### src/rtl/param_sync_fifo.sv
// Parameterised single-clock FIFO with wrap-bit pointers, threshold flags,
// sticky overflow/underflow flags, synchronous flush and optional
// first-word-fall-through read mode.
module param_sync_fifo #(
  parameter int unsigned DATA_WIDTH         = 32,
  parameter int unsigned FIFO_DEPTH         = 8,
  parameter int unsigned SIZE_BITS          = 3,
  parameter int unsigned ALMOST_FULL_LEVEL  = 6,
  parameter int unsigned ALMOST_EMPTY_LEVEL = 2,
  parameter int unsigned FWFT               = 0
) (
  input  logic                  clock,
  input  logic                  reset,
  input  logic [DATA_WIDTH-1:0] data,
  input  logic                  write_enable,
  input  logic                  read_enable,
  input  logic                  flush,
  input  logic                  clear_errors,
  output logic [DATA_WIDTH-1:0] q,
  output logic                  q_valid,
  output logic                  fifo_full,
  output logic                  fifo_empty,
  output logic                  almost_full,
  output logic                  almost_empty,
  output logic [SIZE_BITS:0]    fill_count,
  output logic                  overflow,
  output logic                  underflow
);

  localparam int unsigned PtrW = SIZE_BITS + 1;
  localparam logic [PtrW-1:0] AfLevel = PtrW'(ALMOST_FULL_LEVEL);
  localparam logic [PtrW-1:0] AeLevel = PtrW'(ALMOST_EMPTY_LEVEL);

  logic [DATA_WIDTH-1:0] mem_q [FIFO_DEPTH];

  logic [PtrW-1:0]       wptr_q, wptr_d;
  logic [PtrW-1:0]       rptr_q, rptr_d;
  logic [DATA_WIDTH-1:0] q_q, q_d;
  logic                  q_valid_q, q_valid_d;
  logic                  overflow_q, overflow_d;
  logic                  underflow_q, underflow_d;

  logic                  full, empty;
  logic                  wr_accept, rd_accept;
  logic [DATA_WIDTH-1:0] head;

  // Status decode from registered pointers only.
  always_comb begin
    empty      = (wptr_q == rptr_q);
    full       = (wptr_q[SIZE_BITS-1:0] == rptr_q[SIZE_BITS-1:0]) &&
                 (wptr_q[SIZE_BITS] != rptr_q[SIZE_BITS]);
    fill_count = wptr_q - rptr_q;
    fifo_empty = empty;
    fifo_full  = full;
    almost_full  = (fill_count >= AfLevel);
    almost_empty = (fill_count <= AeLevel);
    head       = mem_q[rptr_q[SIZE_BITS-1:0]];
  end

  // Accept decisions; flush overrides any traffic in its cycle.
  always_comb begin
    wr_accept = write_enable && !full && !flush;
    rd_accept = read_enable && !empty && !flush;
  end

  // Pointer next state.
  always_comb begin
    wptr_d = wptr_q;
    rptr_d = rptr_q;
    if (flush) begin
      wptr_d = '0;
      rptr_d = '0;
    end else begin
      if (wr_accept) wptr_d = wptr_q + PtrW'(1);
      if (rd_accept) rptr_d = rptr_q + PtrW'(1);
    end
  end

  // Sticky error flags: a set event beats clear_errors; flush leaves them alone.
  always_comb begin
    overflow_d  = overflow_q;
    underflow_d = underflow_q;
    if (clear_errors) begin
      overflow_d  = 1'b0;
      underflow_d = 1'b0;
    end
    if (write_enable && full && !flush)  overflow_d  = 1'b1;
    if (read_enable && empty && !flush) underflow_d = 1'b1;
  end

  // Read data path. In FWFT mode q_q remembers the last head shown so q holds
  // its value once the FIFO drains or is flushed.
  always_comb begin
    q_d       = q_q;
    q_valid_d = 1'b0;
    if (FWFT != 0) begin
      if (!empty) q_d = head;
    end else begin
      q_valid_d = rd_accept;
      if (rd_accept) q_d = head;
    end
  end

  // Output selection between registered-read and fall-through modes.
  always_comb begin
    if (FWFT != 0) begin
      q       = empty ? q_q : head;
      q_valid = !empty;
    end else begin
      q       = q_q;
      q_valid = q_valid_q;
    end
    overflow  = overflow_q;
    underflow = underflow_q;
  end

  // Control state with asynchronous active-low reset.
  always_ff @(posedge clock or negedge reset) begin
    if (!reset) begin
      wptr_q      <= '0;
      rptr_q      <= '0;
      q_q         <= '0;
      q_valid_q   <= 1'b0;
      overflow_q  <= 1'b0;
      underflow_q <= 1'b0;
    end else begin
      wptr_q      <= wptr_d;
      rptr_q      <= rptr_d;
      q_q         <= q_d;
      q_valid_q   <= q_valid_d;
      overflow_q  <= overflow_d;
      underflow_q <= underflow_d;
    end
  end

  // Storage array, intentionally not reset.
  always_ff @(posedge clock) begin
    if (wr_accept) mem_q[wptr_q[SIZE_BITS-1:0]] <= data;
  end

endmodule

### config.mk
export PLATFORM = asap7
export DESIGN_NAME = param_sync_fifo
export DESIGN_NICKNAME = d
export VERILOG_FILES = /design/src/rtl/param_sync_fifo.sv
export SDC_FILE = /design/constraint.sdc
export NUM_CORES = 1
export LEC_CHECK = 0
export BUFFER_PORTS_ARGS = -buffer_cell BUFx2_ASAP7_75t_R
export CORE_MARGIN = 1.5
export CORE_UTILIZATION = 60
export CORNER = BC
export CTS_CLUSTER_DIAMETER = 10
export DETAILED_ROUTE_END_ITERATION = 7
export PLACE_DENSITY = 0.8
export SETUP_SLACK_MARGIN = 50.0
export SLEW_MARGIN = 15
export SYNTH_ARGS = -nofsm -noshare
export SYNTH_HDL_FRONTEND = slang
export SYNTH_SLANG_ARGS = --single-unit
### constraint.sdc
# times in ps, capacitances in fF
create_clock -name clock -period 240 [get_ports clock]
set_input_delay 24 -clock clock [delete_from_list [all_inputs] [get_ports clock]]
set_output_delay 24 -clock clock [all_outputs]
set_load 2 [all_outputs]
==> impl_metrics.csv, run 1 <==
group,metric,value,unit
hold_path,hp-class,"in -> reg",
clock_network,clk_path_buf_depth,3,
route,drt_pass1_iterations,4,
route,detail_route.iter0.violations,399,
power_and_ir_drop,peakVddDrop,6.85,mV
layout,final_core_util,75.9,%
route,route.detailed.drc,0,
layout,area.growth.synth_to_final,24.1,%
setup_path,criticalPathCategory,"reg -> out",
floorplanning,die_x,21.7,um
grt,grt-busiest-layer,"M2",
route,drtAntennaViolNets,0,
clock_network,cts_tree,"done",
placement,port-buffer-count,80,
grt,grt_use_total,14.6,%
grt,grtUsagem3,29.8,%
timing,setup_viol,231,
setup_path,required,216,ps
power_and_ir_drop,seqPwrFrac,41.2,%
power_and_ir_drop,switching_share,30.2,%
placement,dp_hpwl,2970,um
yosys,yosysWarnings,1,
placement,place_area,217,sq um
placement,gp_congestion,0.582,
timing,fin_ws,-27.0,ps
timing,worst_pin_slew,152,ps
hold_path,hp-start,"clear_errors",
grt,grt_use_m2,33.8,%
power_and_ir_drop,p_clk_share,22.2,%
clock_network,htree_levels,2,
yosys,syn_avg_cell_area,0.132,sq um
setup_path,worst_setup_path_end_kind,"primary output",
yosys,synthCells,1590,
outcome,violations,"setup timing",
setup_path,slowest_stage,"DFFASRHQNx1",
setup_path,crit_top_cell,"AO221x1",
layout,layout.nets,1948,
clock_network,numCtsBuffers,36,
layout,stdcell_area,260,sq um
timing,grt_setup_unrepaired,"true",
timing,layout_min_cycle_time,267,ps
timing,skew,5.99,ps
route,via_per_inst,8.34,
timing,relSlewSlack,52.4,%
grt,grt_pass1_wl,8730,um
power_and_ir_drop,powerDensity,26700,mW/mm^2
power_and_ir_drop,power_leakage,0.182,uW
clock_network,path_clk_slew,12,ps
timing,setup_tns,-1559,ps
grt,first_global_vias,15200,
power_and_ir_drop,combinationalPowerShare,36.6,%
setup_path,path_cells,"INVx2 > BUFx6f > AND3x4 > AO221x1 > AO221x1 > BUFx3",
power_and_ir_drop,power_switching,2090,uW
setup_path,rr_worst_depth,10,
timing,finalHoldViolations,0,
grt,grtUsagem4,4.37,%
hold_path,min_to,"underflow$_DFFE_PN0P_",
setup_path,arrival,243,ps
route,wire_per_inst,2.93,um
route,drt_wl_total,6070,um
layout,drive_above_1_share,38.3,%
hold_path,worstHoldPathCells,6,
route,num_vias,17300,
clock_network,cts_sinks,299,
clock_network,cts_root_buf,"BUFx4",
outcome,status,"finished with violations",
power_and_ir_drop,cell_internal_pwr,4830,uW
clock_network,clock_latency,73,ps
yosys,synth_area,209,sq um
floorplanning,initial_core_util,61.2,%
setup_path,reg2reg_from,"rptr_q[3]$_DFFE_PN0P_",
floorplanning,rows,68,
grt,gr-total-overflow,0,
timing,fin_crit_sh,111,%
setup_path,slowest_delay,52,ps
timing,whs,2.91,ps
run,drv_cap,0,
floorplanning,die_area,470,sq um
floorplanning,coreArea,342,sq um
timing,clock.fmax,3.75,GHz
yosys,synthDistinctLibCells,34,
setup_path,r2r_end,"mem_q[7][18]$_DFFE_PP_",
layout,diodes,0,
yosys,synth-seq-cells,299,
timing,maxSlewViolCount,0,
setup_path,critPathMaxFanout,6,
grt,grt_max_degree,37,
yosys,yosysSeqAreaShare,43.5,%
power_and_ir_drop,p_total,6920,uW
floorplanning,die_h,21.7,um
setup_path,r2r_slack,-17,ps
setup_path,cp-start-kind,"flop",
floorplanning,io_pins,81,
==> flip-flops by register name, indices dropped and copies added (netlist names) <==
name and cells:
overflow 1, q 32, q_valid 1, mem_q 256
rptr_q 4, underflow 1, wptr_q 4
==> power groups by stage <==
stage	clock, uW	sequential (uW)	combinational, uW
floorplan	0	2880	1770
global placement	0	2890	2040
detailed placement	0	2900	2060
CTS	1520	2840	2400
global route	1580	2870	2610
finish	1540	2850	2540
==> worst max-delay path by stage <==
stage	cells past startpoint	slack [ps]	endpoint	startpoint
floorplan	10	28	mem_q[5][15]$_DFFE_PP_	rptr_q[0]$_DFFE_PN0P_
global placement	7	9	mem_q[6][9]$_DFFE_PP_	rptr_q[0]$_DFFE_PN0P_
detailed placement	7	8	mem_q[6][6]$_DFFE_PP_	rptr_q[0]$_DFFE_PN0P_
CTS	6	-22	almost_full	rptr_q[0]$_DFFE_PN0P_
global route	7	-33	almost_full	rptr_q[0]$_DFFE_PN0P_
finish	6	-27	almost_full	rptr_q[0]$_DFFE_PN0P_
==> routing by layer <==
layer  wire length, um  vias to the layer above
M1                   -                     6011
M2                1860                     9223
M3                2900                     1823
M4                1120                      218
M5                 195                        2
M6                   0                        0
M7                   0                        -
==> timing repair <==
item	CTS	global route
gates resized for setup	271	52
endpoints found under the hold margin	295	0
hold buffers	114	0
setup buffers	45	11
pin swaps	98	55
setup endpoints to repair	304	307
cloned	52	6
==> cell families after synthesis <==
logic type               Yosys count  synth area share, %
adder cells (fa/ha/maj)            1               0.0976
AND/OR/NAND/NOR                  303                 12.9
other                              1               0.0209
buffers and inverters            317                 9.23
flip-flops                       299                 43.5
XOR/XNOR                           6                0.460
AO/OA/AOI/OAI                    663                 33.8
==> synthesized netlist by cell type <==
cell	instances	area, sq um
AO21x1	264	23.1
DFFHQNx1	256	74.6
INVx1	177	7.74
OA21x2	165	16.8
NAND2x1	138	12.1
AOI21x1	128	14.9
BUFx2	100	7.29
OR3x1	97	8.49
OA211x2	65	7.58
DFFASRHQNx1	43	16.3
AND3x1	40	3.50
OA31x2	32	7.00
BUFx3	23	2.01
BUFx6f	13	1.90
AND2x2	9	0.787
AND4x1	4	0.408
AND5x1	4	0.467
NOR2x1	3	0.262
NOR2x2	3	0.437
OR5x1	3	0.350
XNOR2x2	3	0.481
XOR2x2	3	0.481
AO221x1	2	0.292
BUFx4f	2	0.233
OAI21x1	2	0.233
OAI22x1	2	0.292
OR4x1	2	0.204
AOI211x1	1	0.175
AOI221x1	1	0.204
AOI22x1	1	0.146
FAx1	1	0.204
INVx2	1	0.0583
INVx3	1	0.0729
TIEHIx1	1	0.0437
==> through the flow <==
step | cells | setup WS (ps)
after CTS | 2055 | -22.1
after floorplan | 1632 | 27.6
after global routing | 2072 | -32.7
after detailed placement | 1779 | 7.93
after global placement | 1779 | 8.73
final | 2072 | -27.0
==> critical path, delay by kind of cell (launching register included) <==
kind	cells	cell delay, ps
AOI/OAI and AO/OA	2	50
buffers and inverters	3	45
DFF	1	52
and+or+nand+nor	1	21
==> cell type report <==
| class | instances | area (sq um) |
|---|---|---|
| sequential | 299 | 91.0 |
| multi-input combinational | 974 | 99.9 |
| inverter | 179 | 8.08 |
| tie | 43 | 1.88 |
| clock buffer | 61 | 8.25 |
| timing repair buffer | 376 | 46.0 |
| fill | 1422 | 82.5 |
| clock inverter | 4 | 0.569 |
| tap | 136 | 3.97 |
==> cell usage in the layout, fill, tap and decap left out, drive strengths merged <==
| cell type | synthesis | routed |
|---|---|---|
| NAND2 | 138 | 138 |
| XOR2 | 3 | 3 |
| INV | 179 | 182 |
| AO21 | 264 | 264 |
| OR4 | 2 | 2 |
| AOI22 | 1 | 1 |
| XNOR2 | 3 | 3 |
| OA31 | 32 | 32 |
| AOI21 | 128 | 128 |
| OA21 | 165 | 165 |
| AND2 | 9 | 10 |
| AOI221 | 1 | 1 |
| DFFASRHQN | 43 | 43 |
| AND4 | 4 | 4 |
| AND5 | 4 | 4 |
| OAI21 | 2 | 2 |
| AO221 | 2 | 2 |
| OR3 | 97 | 97 |
| OR5 | 3 | 3 |
| OAI22 | 2 | 2 |
| BUF | 138 | 437 |
| FA | 1 | 1 |
| AOI211 | 1 | 1 |
| OA211 | 65 | 65 |
| DFFHQN | 256 | 256 |
| NOR2 | 6 | 6 |
| TIEHI | 1 | 43 |
| AND3 | 40 | 40 |
| CKINVDC | 0 | 1 |
No activity file was read; power rests on OpenSTA's default activity.
==> inputs of run 2 (changes only) <==
--- a/config.mk
+++ b/config.mk
@@ -6,13 +6,16 @@
 export NUM_CORES = 1
 export LEC_CHECK = 0
 export BUFFER_PORTS_ARGS = -buffer_cell BUFx2_ASAP7_75t_R
+export CELL_PAD_IN_SITES_DETAIL_PLACEMENT = 0
+export CELL_PAD_IN_SITES_GLOBAL_PLACEMENT = 1
 export CORE_MARGIN = 1.5
-export CORE_UTILIZATION = 60
+export CORE_UTILIZATION = 50
 export CORNER = BC
 export CTS_CLUSTER_DIAMETER = 10
 export DETAILED_ROUTE_END_ITERATION = 7
-export PLACE_DENSITY = 0.8
+export PLACE_DENSITY_LB_ADDON = 0.1
 export SETUP_SLACK_MARGIN = 50.0
+export SKIP_CTS_REPAIR_TIMING = 1
 export SLEW_MARGIN = 15
 export SYNTH_ARGS = -nofsm -noshare
 export SYNTH_HDL_FRONTEND = slang
==> impl_metrics.csv, run 2 (synthesized netlist as in run 1, its figures left out) <==
group,metric,value,unit
grt,grtUsagem4,2.94,%
setup_path,r2r_end,"q[26]$_DFFE_PN0P_",
grt,grt_use_total,10.7,%
setup_path,crit_buf_inv,3,
layout,area.growth.synth_to_final,24.6,%
hold_path,hp-start,"write_enable",
layout,seqCellArea,91.0,sq um
setup_path,reg2reg_from,"rptr_q[0]$_DFFE_PN0P_",
setup_path,r2r_slack,-38,ps
layout,mostFrequentLayoutCells,"AO21x1 (264), DFFHQNx1 (256), BUFx2 (206), INVx1 (170), OA21x2 (165)",
layout,stdcell_area,261,sq um
clock_network,clk_path_buf_depth,3,
placement,dp_hpwl,3080,um
grt,gr-total-overflow,0,
floorplanning,initial_core_util,50.6,%
setup_path,path_cells,"BUFx6f > BUFx4 > BUFx3 > NAND2x1 > OA21x2 > AO21x1 > OA31x2",
hold_path,worstHoldPathCells,5,
hold_path,hp-class,"in -> reg",
setup_path,crit_family,"buffers and inverters",
route,drt_wl_total,5870,um
floorplanning,die_x,23.5,um
power_and_ir_drop,switching_share,29.3,%
timing,skew,4.57,ps
grt,grt-busiest-layer,"M2",
grt,grtUsagem3,21.0,%
timing,worst_pin_slew,107,ps
setup_path,slowest_stage,"DFFASRHQNx1",
route,route.detailed.drc,0,
power_and_ir_drop,p_clk_share,23.6,%
power_and_ir_drop,p_total,6980,uW
clock_network,numCtsBuffers,37,
layout,drive_above_1_share,38.5,%
timing,finalHoldViolations,0,
clock_network,cts_root_buf,"BUFx4",
placement,gp_congestion,0.556,
setup_path,required,299,ps
timing,fin_ws,-38.5,ps
layout,diodes,0,
power_and_ir_drop,seqPwrFrac,40.7,%
layout,layout.nets,1952,
route,via_per_inst,7.92,
placement,port-buffer-count,80,
outcome,status,"finished with violations",
setup_path,criticalPathCategory,"reg -> reg",
floorplanning,rows,75,
power_and_ir_drop,peakVddDrop,8.83,mV
timing,maxSlewViolCount,0,
layout,multiInputGateArea,99.9,sq um
layout,nFillCells,2167,
floorplanning,die_area,550,sq um
floorplanning,coreArea,413,sq um
grt,grt_pass1_wl,7510,um
floorplanning,io_pins,81,
power_and_ir_drop,combinationalPowerShare,35.7,%
setup_path,slowest_delay,51,ps
setup_path,critPathMaxFanout,30,
setup_path,rr_worst_depth,7,
clock_network,htree_levels,2,
grt,grt_use_m2,26.6,%
clock_network,clock_latency,74,ps
timing,setup_viol,172,
hold_path,min_to,"wptr_q[1]$_DFFE_PN0P_",
setup_path,worst_setup_path_end_kind,"flop",
route,num_vias,16600,
route,drt_pass1_iterations,5,
run,drv_cap,0,
route,wire_per_inst,2.81,um
timing,relSlewSlack,66.5,%
layout,largest_reg_flops,256,
route,drtAntennaViolNets,0,
power_and_ir_drop,cell_internal_pwr,4940,uW
outcome,violations,"setup timing",
floorplanning,die_h,23.5,um
setup_path,arrival,338,ps
route,detail_route.iter0.violations,337,
power_and_ir_drop,power_switching,2050,uW
setup_path,cp-start-kind,"flop",
timing,fin_crit_sh,116,%
power_and_ir_drop,powerDensity,26800,mW/mm^2
grt,grt_max_degree,53,
layout,final_common_cell,"AO21x1",
placement,place_area,218,sq um
timing,clock.fmax,3.59,GHz
timing,layout_min_cycle_time,278,ps
clock_network,cts_sinks,299,
clock_network,cts_tree,"done",
grt,first_global_vias,13100,
clock_network,path_clk_slew,12,ps
timing,grt_setup_unrepaired,"true",
power_and_ir_drop,power_leakage,0.185,uW
run 2: cell type report:
cell class                 instances  area share (%)
tie                               43           0.721
multi-input combinational        974            38.3
inverter                         179            3.10
tap                              150            1.68
timing repair buffer             379            17.7
clock inverter                     1          0.0280
sequential                       299            34.9
clock buffer                      66            3.57
run 2: power groups by stage:
| stage | registers, uW | clock network [uW] | logic (uW) |
|---|---|---|---|
| floorplan | 2880 | 0 | 1770 |
| detailed placement | 2900 | 0 | 2070 |
| global placement | 2890 | 0 | 2060 |
| CTS | 2840 | 1650 | 2070 |
| global route | 2870 | 1720 | 2590 |
| finish | 2850 | 1650 | 2490 |
run 2: worst max path at each step:
stage,startpoint,endpoint,slack (ps),cells past startpoint
floorplan,rptr_q[0]$_DFFE_PN0P_,mem_q[5][15]$_DFFE_PP_,28,10
global placement,rptr_q[3]$_DFFE_PN0P_,mem_q[4][24]$_DFFE_PP_,2,6
detailed placement,rptr_q[3]$_DFFE_PN0P_,mem_q[4][23]$_DFFE_PP_,0.2,6
CTS,rptr_q[0]$_DFFE_PN0P_,almost_full,-69,7
global route,rptr_q[0]$_DFFE_PN0P_,almost_full,-45,8
finish,rptr_q[0]$_DFFE_PN0P_,q[26]$_DFFE_PN0P_,-38,7
run 2: metrics by stage:
stage / TNS (ps) / instances / setup WS [ps] / hold WS, ps / utilization (%)
global route: -2468 / 2091 / -45.1 / 0.387 / 63.1
floorplan: 0 / 1632 / 27.6 / 7.10 / -
finish: -1884 / 2091 / -38.5 / 4.73 / 63.1
detailed placement: 0 / 1795 / 0.175 / 33.0 / 52.8
CTS: -373 / 1862 / -69.3 / -46.4 / 55.1
global placement: 0 / 1795 / 1.84 / 32.9 / 52.8
run 2: tightest hold or removal path, stage by stage:
cell and delay, ps:
BUFx2 10, BUFx2 19, NAND2x1 14, OAI21x1 7, AND3x1 11
run 2: per-layer routing:
metal / routed length, um / vias up / part of all wire (%)
M7: 0 / - / 0
M6: 0 / 0 / 0
M5: 104 / 0 / 1.8
M4: 698 / 105 / 12
M3: 2820 / 1142 / 48
M2: 2240 / 9304 / 38
M1: - / 6020 / -
==> inputs of run 3 (changes only) <==
--- a/config.mk
+++ b/config.mk
@@ -6,9 +6,9 @@
 export NUM_CORES = 1
 export LEC_CHECK = 0
 export BUFFER_PORTS_ARGS = -buffer_cell BUFx2_ASAP7_75t_R
+export CAP_MARGIN = 30
 export CELL_PAD_IN_SITES_DETAIL_PLACEMENT = 0
 export CELL_PAD_IN_SITES_GLOBAL_PLACEMENT = 1
-export CORE_MARGIN = 1.5
 export CORE_UTILIZATION = 50
 export CORNER = BC
 export CTS_CLUSTER_DIAMETER = 10
==> impl_metrics.csv, run 3 (synthesized netlist as in run 1, its figures left out) <==
group,metric,value,unit
placement,gp_congestion,0.561,
clock_network,clock_latency,75,ps
timing,worst_pin_slew,113,ps
placement,place_area,219,sq um
route,detail_route.iter0.violations,350,
route,num_vias,16400,
layout,diodes,0,
hold_path,hp-class,"in -> reg",
clock_network,cts_root_buf,"BUFx4",
power_and_ir_drop,combinationalPowerShare,35.3,%
layout,seqCellArea,91.0,sq um
outcome,status,"finished with violations",
grt,gr-total-overflow,0,
grt,grt_pass1_wl,7440,um
route,route.detailed.drc,0,
timing,layout_min_cycle_time,274,ps
floorplanning,io_pins,81,
route,wire_per_inst,2.79,um
timing,skew,4.83,ps
layout,final_common_cell,"AO21x1",
clock_network,cts_sinks,299,
grt,grt_use_m2,29.4,%
run,drv_cap,0,
power_and_ir_drop,powerDensity,26500,mW/mm^2
layout,drive_above_1_share,38.0,%
layout,multiInputGateArea,99.5,sq um
timing,setup_viol,252,
setup_path,slowest_stage,"DFFASRHQNx1",
power_and_ir_drop,power_switching,2010,uW
clock_network,numCtsBuffers,37,
route,drt_pass1_iterations,4,
route,drtAntennaViolNets,0,
setup_path,criticalPathCategory,"reg -> out",
clock_network,cts_tree,"done",
timing,fin_ws,-34.3,ps
outcome,violations,"setup timing",
layout,largest_reg_flops,256,
setup_path,arrival,250,ps
power_and_ir_drop,p_total,6810,uW
setup_path,slowest_delay,49,ps
layout,stdcell_area,256,sq um
grt,grt_max_degree,77,
clock_network,clk_path_buf_depth,3,
route,via_per_inst,7.89,
power_and_ir_drop,p_clk_share,22.9,%
power_and_ir_drop,switching_share,29.6,%
floorplanning,die_h,22.5,um
timing,maxSlewViolCount,0,
floorplanning,coreArea,413,sq um
setup_path,critPathMaxFanout,6,
timing,relSlewSlack,64.6,%
setup_path,cp-start-kind,"flop",
clock_network,path_clk_slew,12,ps
layout,instances_no_fill,2086,
layout,layout.nets,1947,
power_and_ir_drop,seqPwrFrac,41.7,%
placement,port-buffer-count,80,
layout,area.growth.synth_to_final,22.6,%
setup_path,worst_setup_path_end_kind,"primary output",
floorplanning,die_x,22.5,um
timing,grt_setup_unrepaired,"true",
floorplanning,initial_core_util,50.6,%
timing,clock.fmax,3.65,GHz
timing,fin_crit_sh,114,%
power_and_ir_drop,cell_internal_pwr,4790,uW
placement,dp.cells,1804,
grt,grt_use_total,11.7,%
setup_path,required,216,ps
layout,mostFrequentLayoutCells,"AO21x1 (264), DFFHQNx1 (256), BUFx2 (211), INVx1 (172), OA21x2 (165)",
setup_path,crit_buf_inv,5,
layout,nFillCells,2190,
grt,first_global_vias,13100,
timing,whs,4.50,ps
power_and_ir_drop,peakVddDrop,7.27,mV
timing,finalHoldViolations,0,
grt,grtUsagem4,2.90,%
grt,grtUsagem3,22.9,%
placement,dp_hpwl,3170,um
grt,grt-busiest-layer,"M2",
floorplanning,rows,75,
setup_path,crit_family,"buffers and inverters",
clock_network,htree_levels,2,
setup_path,path_cells,"BUFx3 > XNOR2x2 > INVx2 > OR4x2 > INVx5 > BUFx12f > BUFx6f",
route,drt_wl_total,5820,um
floorplanning,die_area,504,sq um
power_and_ir_drop,power_leakage,0.177,uW
-- run 3: worst register-to-register path: cells and delay by family, from the launching register on --
family                 cells  stage delay [ps]
AND/OR/NAND/NOR            2               59
AO/OA/AOI/OAI              1               27
XOR/XNOR                   1               22
buffers and inverters      6               92
flip-flops                 1               49
-- run 3: cell type report --
class,count,share of cell area [%]
Clock buffer,65,3.37
Clock inverter,2,0.0568
Inverter,179,3.13
Multi-Input combinational cell,973,38.8
Sequential cell,299,35.5
Tap cell,150,1.71
Tie cell,43,0.733
Timing Repair Buffer,375,16.7
-- run 3: power by group through the flow --
stage	Combinational (uW)	Clock [uW]	Sequential (uW)
6_report	2410	1560	2840
5_1_grt	2500	1630	2860
4_1_cts	2080	1560	2840
3_5_place_dp	2080	0	2900
3_3_place_gp	2060	0	2890
2_1_floorplan	1770	0	2880
-- run 3: routing by layer --
metal | up-vias | routed length [um]
M1 | 6010 | -
M7 | - | 0
M5 | 0 | 93
M4 | 100 | 661
M6 | 0 | 0
M3 | 1122 | 2780
M2 | 9217 | 2290
-- run 3: metrics by stage --
stage          setup slack [ps]  util (%)  TNS (ps)
4_1_cts                   -59.0      55.1      -337
3_5_place_dp               17.8      53.0         0
6_report                  -34.3      62.1     -1785
5_1_grt                   -43.1      62.1     -2779
3_3_place_gp               18.0      53.0         0
2_1_floorplan              27.6         -         0
-- run 3: path summary, 6_finish.rpt --
check,cells past startpoint,start,endpoint,slack (ps)
worst max register to register,10,rptr_q[0]$_DFFE_PN0P_,mem_q[3][23]$_DFFE_PP_,-19
worst min-delay path,5,write_enable,wptr_q[1]$_DFFE_PN0P_,5
min in group asynchronous,7,reset,q[6]$_DFFE_PN0P_,13
max in group asynchronous,6,reset,q[24]$_DFFE_PN0P_,188
worst max-delay path,7,rptr_q[0]$_DFFE_PN0P_,fifo_full,-34
worst min register to register,1,underflow$_DFFE_PN0P_,underflow$_DFFE_PN0P_,39
